`src/rtl/lrclk.sv`:
```
`default_nettype none
// ============================================================================
// Module   : lrclk
// Purpose  : I2S / audio-codec clock generator. Divides the system clock into
//            a 50% duty serial bit clock (clk2, BCLK) and a left/right word
//            select (clk3, LRCK). It also gives the serializer one-cycle
//            strobes and the current bit slot so it can shift in step with
//            the codec. Pure timing source; carries no audio data.
// Ports    : clk        - system clock, all logic on the rising edge
//            rst_n      - asynchronous active-low reset
//            clk2       - bit clock (BCLK), registered
//            clk3       - word select (LRCK), 0 = left, 1 = right, registered
//            bclk_fall  - strobe, first clk cycle with clk2 low after a fall
//            lr_toggle  - strobe, first clk cycle after any clk3 change
//            bit_idx    - bit slot within the channel, 0 = first after LRCK edge
//            mclk       - codec master clock (only with LRCLK_MCLK_EN)
// Options  : define LRCLK_MCLK_EN to add the mclk output and its divider.
// Revision : 1.0 - initial release
// ============================================================================
module lrclk #(
   parameter int BCLK_HALF        = 8,
   parameter int BITS_PER_CHANNEL = 32
`ifdef LRCLK_MCLK_EN
   ,
   parameter int MCLK_HALF        = 2
`endif
) (
   input  logic                                clk,
   input  logic                                rst_n,
   output logic                                clk2,
   output logic                                clk3,
   output logic                                bclk_fall,
   output logic                                lr_toggle,
   output logic [$clog2(BITS_PER_CHANNEL)-1:0] bit_idx
`ifdef LRCLK_MCLK_EN
   ,
   output logic                                mclk
`endif
);

   localparam int c_DIV_W = (BCLK_HALF > 1) ? $clog2(BCLK_HALF) : 1;
   localparam int c_BIT_W = $clog2(BITS_PER_CHANNEL);

   localparam logic [c_DIV_W-1:0] c_DIV_LAST = c_DIV_W'(BCLK_HALF - 1);
   localparam logic [c_BIT_W-1:0] c_BIT_LAST = c_BIT_W'(BITS_PER_CHANNEL - 1);

   logic [c_DIV_W-1:0] r_div_cnt;
   logic [c_BIT_W-1:0] r_bit_idx;
   logic               r_clk2;
   logic               r_clk3;
   logic               r_bclk_fall;
   logic               r_lr_toggle;

   logic w_div_wrap;
   logic w_fall;
   logic w_bit_wrap;

   assign w_div_wrap = (r_div_cnt == c_DIV_LAST);
   // clk2 is about to go 1->0 on this edge
   assign w_fall     = w_div_wrap & r_clk2;
   assign w_bit_wrap = (r_bit_idx == c_BIT_LAST);

   always_ff @(posedge clk or negedge rst_n) begin
      if (!rst_n) begin
         r_div_cnt   <= '0;
         r_bit_idx   <= '0;
         r_clk2      <= 1'b0;
         r_clk3      <= 1'b0;
         r_bclk_fall <= 1'b0;
         r_lr_toggle <= 1'b0;
      end else begin
         if (w_div_wrap) begin
            r_div_cnt <= '0;
            r_clk2    <= ~r_clk2;
         end else begin
            r_div_cnt <= r_div_cnt + c_DIV_W'(1);
         end

         // Bit slot and LRCK advance only on BCLK falling edges, so LRCK
         // always changes together with a clk2 fall.
         if (w_fall) begin
            if (w_bit_wrap) begin
               r_bit_idx <= '0;
               r_clk3    <= ~r_clk3;
            end else begin
               r_bit_idx <= r_bit_idx + c_BIT_W'(1);
            end
         end

         // Strobes are registered on the same edge that moves clk2/clk3,
         // so they are high in the first cycle the new level is visible.
         r_bclk_fall <= w_fall;
         r_lr_toggle <= w_fall & w_bit_wrap;
      end
   end

   assign clk2      = r_clk2;
   assign clk3      = r_clk3;
   assign bclk_fall = r_bclk_fall;
   assign lr_toggle = r_lr_toggle;
   assign bit_idx   = r_bit_idx;

`ifdef LRCLK_MCLK_EN
   // mclk is derived from a phase counter spanning one full mclk period.
   // The counter is preset so that it reaches the rising phase point
   // (c_MHALF) on the same edge div_cnt first returns to 0 after reset.
   localparam int c_MPER   = 2 * MCLK_HALF;
   localparam int c_MPH_W  = $clog2(c_MPER);
   localparam int c_MPH_P0 = (MCLK_HALF - (BCLK_HALF % c_MPER) + c_MPER) % c_MPER;

   localparam logic [c_MPH_W-1:0] c_MPH_LAST  = c_MPH_W'(c_MPER - 1);
   localparam logic [c_MPH_W-1:0] c_MHALF     = c_MPH_W'(MCLK_HALF);
   localparam logic [c_MPH_W-1:0] c_MPH_RESET = c_MPH_W'(c_MPH_P0);

   logic [c_MPH_W-1:0] r_mph;
   logic               r_mclk;
   logic [c_MPH_W-1:0] w_mph_next;

   assign w_mph_next = (r_mph == c_MPH_LAST) ? '0 : (r_mph + c_MPH_W'(1));

   always_ff @(posedge clk or negedge rst_n) begin
      if (!rst_n) begin
         r_mph  <= c_MPH_RESET;
         r_mclk <= 1'b0;
      end else begin
         r_mph <= w_mph_next;
         // High half of the phase, but only entered at the rising phase
         // point: avoids a truncated first pulse right after reset.
         r_mclk <= (w_mph_next >= c_MHALF) & (r_mclk | (w_mph_next == c_MHALF));
      end
   end

   assign mclk = r_mclk;
`endif

endmodule
`default_nettype wire

```
`config.mk`:
```
export PLATFORM = asap7
export DESIGN_NAME = lrclk
export DESIGN_NICKNAME = d
export VERILOG_FILES = /design/src/rtl/lrclk.sv
export SDC_FILE = /design/constraint.sdc
export NUM_CORES = 1
export LEC_CHECK = 0
export BUFFER_PORTS_ARGS = -buffer_cell BUFx2_ASAP7_75t_R
export CELL_PAD_IN_SITES_DETAIL_PLACEMENT = 1
export CELL_PAD_IN_SITES_GLOBAL_PLACEMENT = 1
export CORE_UTILIZATION = 38
export CORNER = BC
export CTS_CLUSTER_SIZE = 24
export DETAILED_ROUTE_END_ITERATION = 6
export GPL_TIMING_DRIVEN = 0
export PLACE_DENSITY = 0.76
export SYNTH_ARGS = -nofsm -noshare
export SYNTH_HDL_FRONTEND = slang
export SYNTH_SLANG_ARGS = --single-unit
```
`constraint.sdc`:
```
# times in ps, capacitances in fF
create_clock -name clk -period 140 [get_ports clk]
set_input_delay 28 -clock clk [delete_from_list [all_inputs] [get_ports clk]]
set_output_delay 28 -clock clk [all_outputs]
set_load 2 [all_outputs]
```
# Word level (Yosys, flattened, before mapping)
# Index checks and enable logic that the tools add are counted.
# Widths: inputs -> output; s select.
[word_totals] register_bits=12 word_cells=17
[classes] addsub=2 n_eq_ne=2 n_mux=2 bitwise=4 n_reduce_logical=1
[ops] cell="$add 5x1->5 const B" count=1
[ops] cell="$eq 5x5->1 const B" count=1
[ops] cell="$mux 5" count=1
[ops] cell="$add 3x1->3 const B" count=1
[ops] cell="$eq 3x3->1 const B" count=1
[ops] cell="$mux 3" count=1
[ops] cell="$and 1x1->1" count=2
[ops] cell="$not 1->1" count=2
[ops] cell="$reduce_and 2->1" count=1

# Logic depth before layout (Yosys ltp)
# Gate-level depths: netlist of run 1.
[logic_depth] ltp_word=3 ltp_mapped=3 ltp_nobuf=3

# Worst setup path after synthesis of run 1
# OpenSTA, ideal clock, no wires.
[synth_timing] path_kind="reg-to-reg" from="reg r_div_cnt[0]" to="reg r_bit_idx[4] (netlist: bit_idx[4])" setup_ps=14.7 arrival_time_ps=137.4 setup_slack_ps=-12.1 path_stages_with_launch=4 path_buffers=0 period_less_slack_ps=152.1 path_cell_list="DFFASRHQNx1 > OR4x2 > OR2x4 > XNOR2x2"
[synth_between] elab_chain_len=2
[synth_lines] item="start, declared" line_no="47" source="logic [c_DIV_W-1:0] r_div_cnt;"
[synth_lines] item="start signal, assigned" line_no="76" source="r_div_cnt <= r_div_cnt + c_DIV_W'(1);"
[synth_lines] item="$eq 3x3->1" line_no="58" source="assign w_div_wrap = (r_div_cnt == c_DIV_LAST);"
[synth_lines] item="$and 1x1->1" line_no="60" source="assign w_fall = w_div_wrap & r_clk2;"
[synth_lines] item="end signal, assigned" line_no="86" source="r_bit_idx <= r_bit_idx + c_BIT_W'(1);"
[synth_lines] item="end, declared" line_no="48" source="logic [c_BIT_W-1:0] r_bit_idx;"
# No other way between the ends.
# A chain may end at the register's enable or synchronous reset.

# Worst setup path in the final report of run 1
[layout_timing] from="reg r_div_cnt[2]" to="reg r_bit_idx[3] (netlist: bit_idx[3])"
# Same word-level chain as after synthesis.

==> results.toml, run 1 <==
[outcome]
outcome = "finished with violations"
violations = "negative setup slack"

[grt]
gr-total-overflow = 0
grt_usage_pct = 4.06
grt_pass1_vias = 479
grt_max_degree = 13
grt_pass1_wl_um = 204

[synth]
ys_warn_count = 1
netlist_instances = 42
avgSynthCellArea_um2 = 0.175
synth_cell_types = 13
syn_area_um2 = 7.36
synth-seq-cells = 12
yosysSeqAreaShare_pct = 61.8

[floorplan]
core_um2 = 18.9
start_util_pct = 39.0
ios = 11
dieArea_um2 = 41.0
die_w_um = 6.40
rows = 16
die_h_um = 6.40

[drt]
viasPerCell = 4.44
vias = 480
wl_per_cell_um = 1.12
wl_um = 121
drt-pass1-iter-count = 2
drt-initial-drc-count = 2
detail-route-antenna-nets = 0
drc = 0

[place]
place.gp.congestion = 0.486
hpwl_um = 78.1
placed_area_um2 = 9.56
dp_slack_ps = -15.5
io_buffers = 10

[sta]
whs_ps = 9.29
max_clock_freq_mhz = 7030
slew_headroom_pct = 88.1
layout_setup_ws_ps = -2.22
hold_violations = 0
rsz0062_at_grt = "true"
drv_slew = 0
setup_viol = 3
worst_slew_pin_slew_ps = 38.1
finClkSkew_ps = 1.66
finalCritPeriodShare_pct = 102
fin_setup_tns_ps = -3.10
layout_min_cycle_time_ps = 142

[clock_network]
cts_tree = "done"
cts_buffer_depth = 2
cts_buffers = 3
cts_root_buffer = "BUFx2"
clock_latency_ps = 30
htree_num_levels = 1
path_clk_slew_ps = 16
clock-sinks = 12

[finish]
final_cell_mix = "BUFx2, DFFASRHQNx1, TIEHIx1"
fillers = 138
final_common_cell = "BUFx2"
stdcell_area_um2 = 10.7
nets = 80
syn_to_final_growth_pct = 44.9
diodes = 0
drive_gt1_share_pct = 43.4

[setup_path]
slowest_stage = "DFFASRHQNx1"
critPathRequiredTime_ps = 157
start_kind = "flip-flop"
cp_cell_sequence = "OR4x2, OR4x1, XNOR2x1"
critical-path-max-stage-delay_ps = 44
cp-end-kind = "flip-flop"
crit_type = "flip-flop to flip-flop"
path_buf_inv = 0
crit_fanout = 6
crit_family = "simple AND/OR/NAND/NOR gates"
critPathArrivalTime_ps = 159

[worst_hold_path]
hp-class = "input pin to async pin"

[power]
power.leakage_nw = 5.82
powerDensity_nw_per_um2 = 14800
peakVddDrop_mv = 3.90

[run]
max-cap-violations = 0
-- flip-flops by register name, indices dropped and copies added, names as in the netlist --
register   cells
bclk_fall      1
bit_idx        5
clk2           1
clk3           1
lr_toggle      1
r_div_cnt      3
-- cells in the mapped netlist --
cell         instances  area share (%)
INVx1               11             6.5
OR3x2                1             1.4
OAI21x1              2             3.2
TIEHIx1              1            0.59
AND2x2               2             2.4
XOR2x2               1             2.2
XNOR2x1              3             7.1
OR4x1                2             2.8
DFFASRHQNx1         12              62
OR2x4                1             1.6
OR3x1                2             2.4
OR4x2                1             1.6
XNOR2x2              3             6.5
-- per-stage QoR --
| step | power (mW) | std cells | util (%) |
|---|---|---|---|
| floorplan | 0.0861 | 53 | - |
| global placement | 0.0890 | 95 | 50.6 |
| finish | 0.158 | 108 | 56.5 |
| detailed placement | 0.0890 | 95 | 50.6 |
| global route | 0.162 | 108 | 56.5 |
| CTS | 0.157 | 106 | 55.5 |
-- path summary, 6_finish.rpt --
| kind | from | slack [ps] | depth (start not counted) | endpoint |
|---|---|---|---|---|
| worst max-delay path | r_div_cnt[2]$_DFF_PN0_ | -2 | 3 | bit_idx[3]$_DFFE_PN0P_ |
| worst min-delay path | rst_n | 9 | 2 | clk3$_DFFE_PN0P_ |
| worst max register to register | r_div_cnt[2]$_DFF_PN0_ | -2 | 3 | bit_idx[3]$_DFFE_PN0P_ |
| worst min register to register | clk3$_DFFE_PN0P_ | 43 | 2 | clk3$_DFFE_PN0P_ |
| max in group asynchronous | rst_n | 120 | 2 | clk2$_DFFE_PN0P_ |
| min in group clk | clk3$_DFFE_PN0P_ | 43 | 2 | clk3$_DFFE_PN0P_ |
-- routing by layer --
metal / vias up / global-route usage (%) / wire, um
M3: 26 / 7.64 / 60
M7: - / 0 / 0
M1: 176 / - / -
M2: 269 / 7.31 / 42
M6: 0 / 0 / 0
M4: 9 / 1.94 / 11
M5: 0 / 3.35 / 7
-- area by class of cell --
| type | instances | area, um^2 | share of cell area [%] |
|---|---|---|---|
| Clock buffer | 3 | 0.219 | 2.05 |
| Timing Repair Buffer | 20 | 1.60 | 15.0 |
| Multi-Input combinational cell | 18 | 2.35 | 22.0 |
| Tie cell | 12 | 0.525 | 4.92 |
| Sequential cell | 12 | 4.55 | 42.6 |
| Inverter | 11 | 0.496 | 4.64 |
| Tap cell | 32 | 0.933 | 8.74 |
-- where the power goes --
group / internal, mW / total, mW / switching, mW
clock: 0.0290 / 0.0703 / 0.0413
combinational: 0.000980 / 0.00654 / 0.00556
sequential: 0.0809 / 0.0809 / 0
total: 0.111 / 0.158 / 0.0469
-- cells by family after synthesis --
kind of cell,Yosys count,synth area share [%]
AO/OA/AOI/OAI,2,3.17
XOR/XNOR,7,15.8
buffers and inverters,11,6.53
flip-flops,12,61.8
other,1,0.594
AND/OR/NAND/NOR,9,12.1
-- repair_timing --
item,in CTS,in global routing
endpoints found under the hold margin,12,0
hold buffers,1,0
gates resized for setup,1,1
pin swaps,2,3
setup buffers,7,2
setup endpoints to repair,8,8
(Power assumes the default switching activity.)
==> inputs of run 2 (changes only) <==
--- a/config.mk
+++ b/config.mk
@@ -8,12 +8,12 @@
 export BUFFER_PORTS_ARGS = -buffer_cell BUFx2_ASAP7_75t_R
 export CELL_PAD_IN_SITES_DETAIL_PLACEMENT = 1
 export CELL_PAD_IN_SITES_GLOBAL_PLACEMENT = 1
-export CORE_UTILIZATION = 38
+export CORE_UTILIZATION = 45
 export CORNER = BC
 export CTS_CLUSTER_SIZE = 24
 export DETAILED_ROUTE_END_ITERATION = 6
 export GPL_TIMING_DRIVEN = 0
-export PLACE_DENSITY = 0.76
+export PLACE_DENSITY = 0.84
 export SYNTH_ARGS = -nofsm -noshare
 export SYNTH_HDL_FRONTEND = slang
 export SYNTH_SLANG_ARGS = --single-unit
==> constraint.sdc (replaced) <==
# times in ps, capacitances in fF
create_clock -name clk -period 179 [get_ports clk]
set_input_delay 35.8 -clock clk [delete_from_list [all_inputs] [get_ports clk]]
set_output_delay 35.8 -clock clk [all_outputs]
set_load 2 [all_outputs]
==> run 2 against run 1 <==
  * The run now ends clean
  * Global-route usage increased by 0.57 points
  * Combinational power is 28% lower
  * Critical path depth unchanged
  * Sequential cell count is the same
  * Sequential share of layout area is 4.7 points higher
==> results.toml, run 2 (synthesized netlist as in run 1, its figures left out) <==
[outcome]
outcome = "completed"

[clock_network]
holdBufCountCts = 0
cts_tree = "done"
htree_num_levels = 1
cts_root_buffer = "BUFx2"
clock-sinks = 12
cts_buffers = 3
cts_resized = 0
postCtsSetupBuffers = 0
cts_buffer_depth = 2
path_clk_slew_ps = 15
clock_latency_ps = 29

[sta]
hold_violations = 0
rsz0062_at_grt = "false"
max_clock_freq_mhz = 6180
worst_slew_pin_slew_ps = 39.2
layout_min_cycle_time_ps = 162
drv_slew = 0
setup_viol = 0
finalCritPeriodShare_pct = 90.4
fin_setup_tns_ps = 0
finClkSkew_ps = 1.79
slew_headroom_pct = 87.8
layout_setup_ws_ps = 17.1

[finish]
final_cells = 94
drive_gt1_share_pct = 33.3
syn_to_final_growth_pct = 30.5
diodes = 0
largest_reg_flops = 5
final_cell_mix = "BUFx2, DFFASRHQNx1, TIEHIx1"
final_common_cell = "BUFx2"
nets = 70
fillers = 109

[grt]
grt_max_degree = 13
grt_pass1_vias = 453
gr-total-overflow = 0
grt_usage_pct = 4.63
grt_pass1_wl_um = 192

[setup_path]
cp_cell_sequence = "OR4x2, OR2x4, XNOR2x2"
r2r-end = "bit_idx[4]$_DFFE_PN0P_"
start_kind = "flip-flop"
cp-end-kind = "flip-flop"
rr_worst_depth = 3
slowest_stage = "DFFASRHQNx1"
critPathRequiredTime_ps = 195
reg2reg_slack_ps = 17
crit_type = "flip-flop to flip-flop"
critPathArrivalTime_ps = 178
critical-path-max-stage-delay_ps = 55
rr_startpoint = "r_div_cnt[0]$_DFF_PN0_"
crit_fanout = 7

[floorplan]
die_h_um = 6.04
core_um2 = 15.1
ios = 11
rows = 14
dieArea_um2 = 36.5
start_util_pct = 48.7
die_w_um = 6.04

[place]
dp_slack_ps = 20.6
hpwl_um = 90.7
io_buffers = 10
place.gp.congestion = 0.517
dp_cells = 91

[drt]
wl_per_cell_um = 1.26
drc = 0
drt-pass1-iter-count = 2
viasPerCell = 4.55
detail-route-antenna-nets = 0
vias = 428
drt-initial-drc-count = 9
wl_um = 118

[worst_hold_path]
hp-class = "input pin to async pin"

[power]
powerDensity_nw_per_um2 = 12600
power.leakage_nw = 4.46
peakVddDrop_mv = 2.82

[run]
max-cap-violations = 0
==> run 2: cell count changes in the layout (fill, tap and decap cells not counted), sizes merged <==
cell,previous run,this run
BUF,23,13
==> run 2: worst max-delay path, delay by kind of cell, from the launching register on <==
kind                      cells  cell delay (ps)
DFF                           1               55
xor gates and xnor gates      1               21
and+or+nand+nor               2               72
==> run 2: worst max path at each step <==
stage	startpoint	to	slack, ps	depth (start not counted)
4_1_cts	r_div_cnt[0]$_DFF_PN0_	bit_idx[4]$_DFFE_PN0P_	17	3
3_5_place_dp	r_div_cnt[0]$_DFF_PN0_	bit_idx[4]$_DFFE_PN0P_	21	3
2_1_floorplan	r_div_cnt[0]$_DFF_PN0_	bit_idx[4]$_DFFE_PN0P_	27	3
5_1_grt	r_div_cnt[0]$_DFF_PN0_	bit_idx[4]$_DFFE_PN0P_	14	3
3_3_place_gp	r_div_cnt[0]$_DFF_PN0_	bit_idx[4]$_DFFE_PN0P_	21	3
6_report	r_div_cnt[0]$_DFF_PN0_	bit_idx[4]$_DFFE_PN0P_	17	3
==> run 2: layout make-up <==
cell class / count / area (um^2) / share of cell area, %
flip-flops and latches: 12 / 4.55 / 47.3
multi-input cells: 18 / 2.29 / 23.8
well taps: 28 / 0.816 / 8.50
repair buffers: 10 / 0.729 / 7.59
tie cells: 12 / 0.525 / 5.46
inverters: 11 / 0.481 / 5.01
clock buffers: 3 / 0.219 / 2.28
==> run 2: per-stage QoR <==
step	hold slack [ps]	power (mW)	cell area [um^2]	util [%]
finish	6.34	0.121	9.61	63.6
global route	7.22	0.124	9.61	63.6
CTS	7.03	0.121	9.61	63.6
detailed placement	40.5	0.0696	9.39	62.2
global placement	40.4	0.0696	9.39	62.2
floorplan	18.9	0.0673	7.84	-
==> run 2: report_power, final <==
group          leakage, nW  switching [mW]  internal [mW]
Clock                0.130          0.0300         0.0226
Sequential            1.30               0         0.0634
Combinational         3.03         0.00433       0.000407
==> run 2: routing by layer <==
metal	global-route usage [%]	vias up	routed length [um]
M7	0	-	0
M6	0	0	0
M5	2.70	0	4
M4	2.86	8	11
M3	9.96	26	67
M2	7.21	239	34
M1	-	155	-
==> inputs of run 3 (changes only) <==
--- a/config.mk
+++ b/config.mk
@@ -10,6 +10,7 @@
 export CELL_PAD_IN_SITES_GLOBAL_PLACEMENT = 1
 export CORE_UTILIZATION = 45
 export CORNER = BC
+export CTS_BUF_LIST = BUFx16f_ASAP7_75t_R
 export CTS_CLUSTER_SIZE = 24
 export DETAILED_ROUTE_END_ITERATION = 6
 export GPL_TIMING_DRIVEN = 0
==> run 3 against run 2 <==
  * First-iteration DRC count decreased by 67%
  * Utilization up 4.9 points
  * Via count is 4.9% higher
  * Die area did not move
  * Clock-buffer cell count unchanged
  * Worst setup slack better by 0.77 ps
  * Wire length increased by 22%
  * Global-route usage increased by 0.92 points
  * Sequential cell count unchanged
  * Largest power group is now the clock network
  * Highest routed layer unchanged
==> results.toml, run 3 (synthesized netlist as in run 1, its figures left out) <==
[outcome]
outcome = "completed"

[sta]
hold_violations = 0
worst_slew_pin_slew_ps = 40.6
whs_ps = 11.7
rsz0062_at_grt = "false"
max_clock_freq_mhz = 6210
drv_slew = 0
layout_min_cycle_time_ps = 161
finalCritPeriodShare_pct = 90.0
setup_viol = 0
fin_setup_tns_ps = 0
slew_headroom_pct = 87.3
finClkSkew_ps = 0.629

[finish]
final_cells = 94
layout.area.seq_um2 = 4.55
largest_reg_flops = 5
final_cell_mix = "DFFASRHQNx1, TIEHIx1, INVx1"
diodes = 0
fillers = 107
stdcell_area_um2 = 10.4
multiInputGateArea_um2 = 2.29
drive_gt1_share_pct = 33.3
nets = 70
syn_to_final_growth_pct = 40.6

[clock_network]
cts_buffer_depth = 2
holdBufCountCts = 0
cts_tree = "done"
cts_resized = 0
path_clk_slew_ps = 6
cts_buffers = 3
clock_latency_ps = 27
postCtsSetupBuffers = 0
cts_root_buffer = "BUFx16f"
htree_num_levels = 1
clock-sinks = 12

[floorplan]
die_w_um = 6.04
start_util_pct = 48.7
die_h_um = 6.04
ios = 11
rows = 14
dieArea_um2 = 36.5
core_um2 = 15.1

[drt]
wl_um = 144
top_layer_used = "M5"
viasPerCell = 4.78
wl_per_cell_um = 1.53
wl_m4_um = 15
detail-route-antenna-nets = 0
drt-pass1-iter-count = 2
wl_m3_um = 77
drt-initial-drc-count = 3
drc = 0
vias = 449
wl_m2_um = 46

[grt]
gr-total-overflow = 0
grt_max_degree = 13
grt_usage_pct = 5.55
grt_pass1_vias = 472
grt_pass1_wl_um = 229

[power]
switchingPower_uw = 48.2
power.leakage_nw = 5.31
powerDensity_nw_per_um2 = 25600
swShare_pct = 18.2
p_clk_share_pct = 73.9
p_comb_share_pct = 1.9
peakVddDrop_mv = 10.0
pwr-share-seq_pct = 24.2
internal_power_uw = 217

[setup_path]
cp-end-kind = "flip-flop"
crit_fanout = 7
crit_type = "flip-flop to flip-flop"
critPathRequiredTime_ps = 192
critPathArrivalTime_ps = 174
start_kind = "flip-flop"

[run]
max-cap-violations = 0

[worst_hold_path]
hp-class = "input pin to async pin"

[place]
dp_cells = 91
hpwl_um = 90.7
place.gp.congestion = 0.517
placed_area_um2 = 9.39
io_buffers = 10
-- run 3: changes by cell type in the layout (fill, tap and decap cells not counted) --
cell / before / now
BUFx16f: 0 / 3
BUFx2: 13 / 10
-- run 3: worst paths after layout --
check                                         end  cells after the start  slack [ps]                   start
hold / removal             bit_idx[1]$_DFFE_PN0P_                      1          12                   rst_n
hold reg to reg                  clk3$_DFFE_PN0P_                      2          42        clk3$_DFFE_PN0P_
setup reg to reg           bit_idx[4]$_DFFE_PN0P_                      3          18  r_div_cnt[0]$_DFF_PN0_
setup / recovery           bit_idx[4]$_DFFE_PN0P_                      3          18  r_div_cnt[0]$_DFF_PN0_
min in group clk                 clk3$_DFFE_PN0P_                      2          42        clk3$_DFFE_PN0P_
max in group asynchronous        clk2$_DFFE_PN0P_                      1         158                   rst_n
-- run 3: area by class of cell --
cell class	instances	area share (%)
repair buffers	10	7.04
inverters	11	4.65
multi-input cells	18	22.1
clock buffers	3	9.30
well taps	28	7.89
tie cells	12	5.07
flip-flops and latches	12	43.9
-- run 3: critical path, stage by stage, from the launching register on --
cell,delay (ps)
DFFASRHQNx1,53
OR4x2,46
OR2x4,26
XNOR2x2,21
-- run 3: per-layer routing --
layer / vias up / track usage, %
M1: 155 / -
M2: 256 / 10.1
M3: 32 / 11.8
M4: 6 / 3.58
M5: 0 / 1.72
M6: 0 / 0
M7: - / 0
-- run 3: power groups by stage --
stage	logic, mW	registers (mW)	clock network [mW]
5_1_grt	0.00532	0.0641	0.200
3_3_place_gp	0.00459	0.0650	0
4_1_cts	0.00454	0.0642	0.197
2_1_floorplan	0.00232	0.0650	0
3_5_place_dp	0.00461	0.0650	0
6_report	0.00491	0.0642	0.196
-- run 3: metrics by stage --
| step | total power, mW | util (%) | setup slack [ps] |
|---|---|---|---|
| after floorplan | 0.0673 | - | 26.9 |
| after global placement | 0.0696 | 62.2 | 21.3 |
| after detailed placement | 0.0696 | 62.2 | 20.6 |
| after CTS | 0.266 | 68.5 | 19.1 |
| after global routing | 0.270 | 68.5 | 16.2 |
| final | 0.265 | 68.5 | 17.9 |
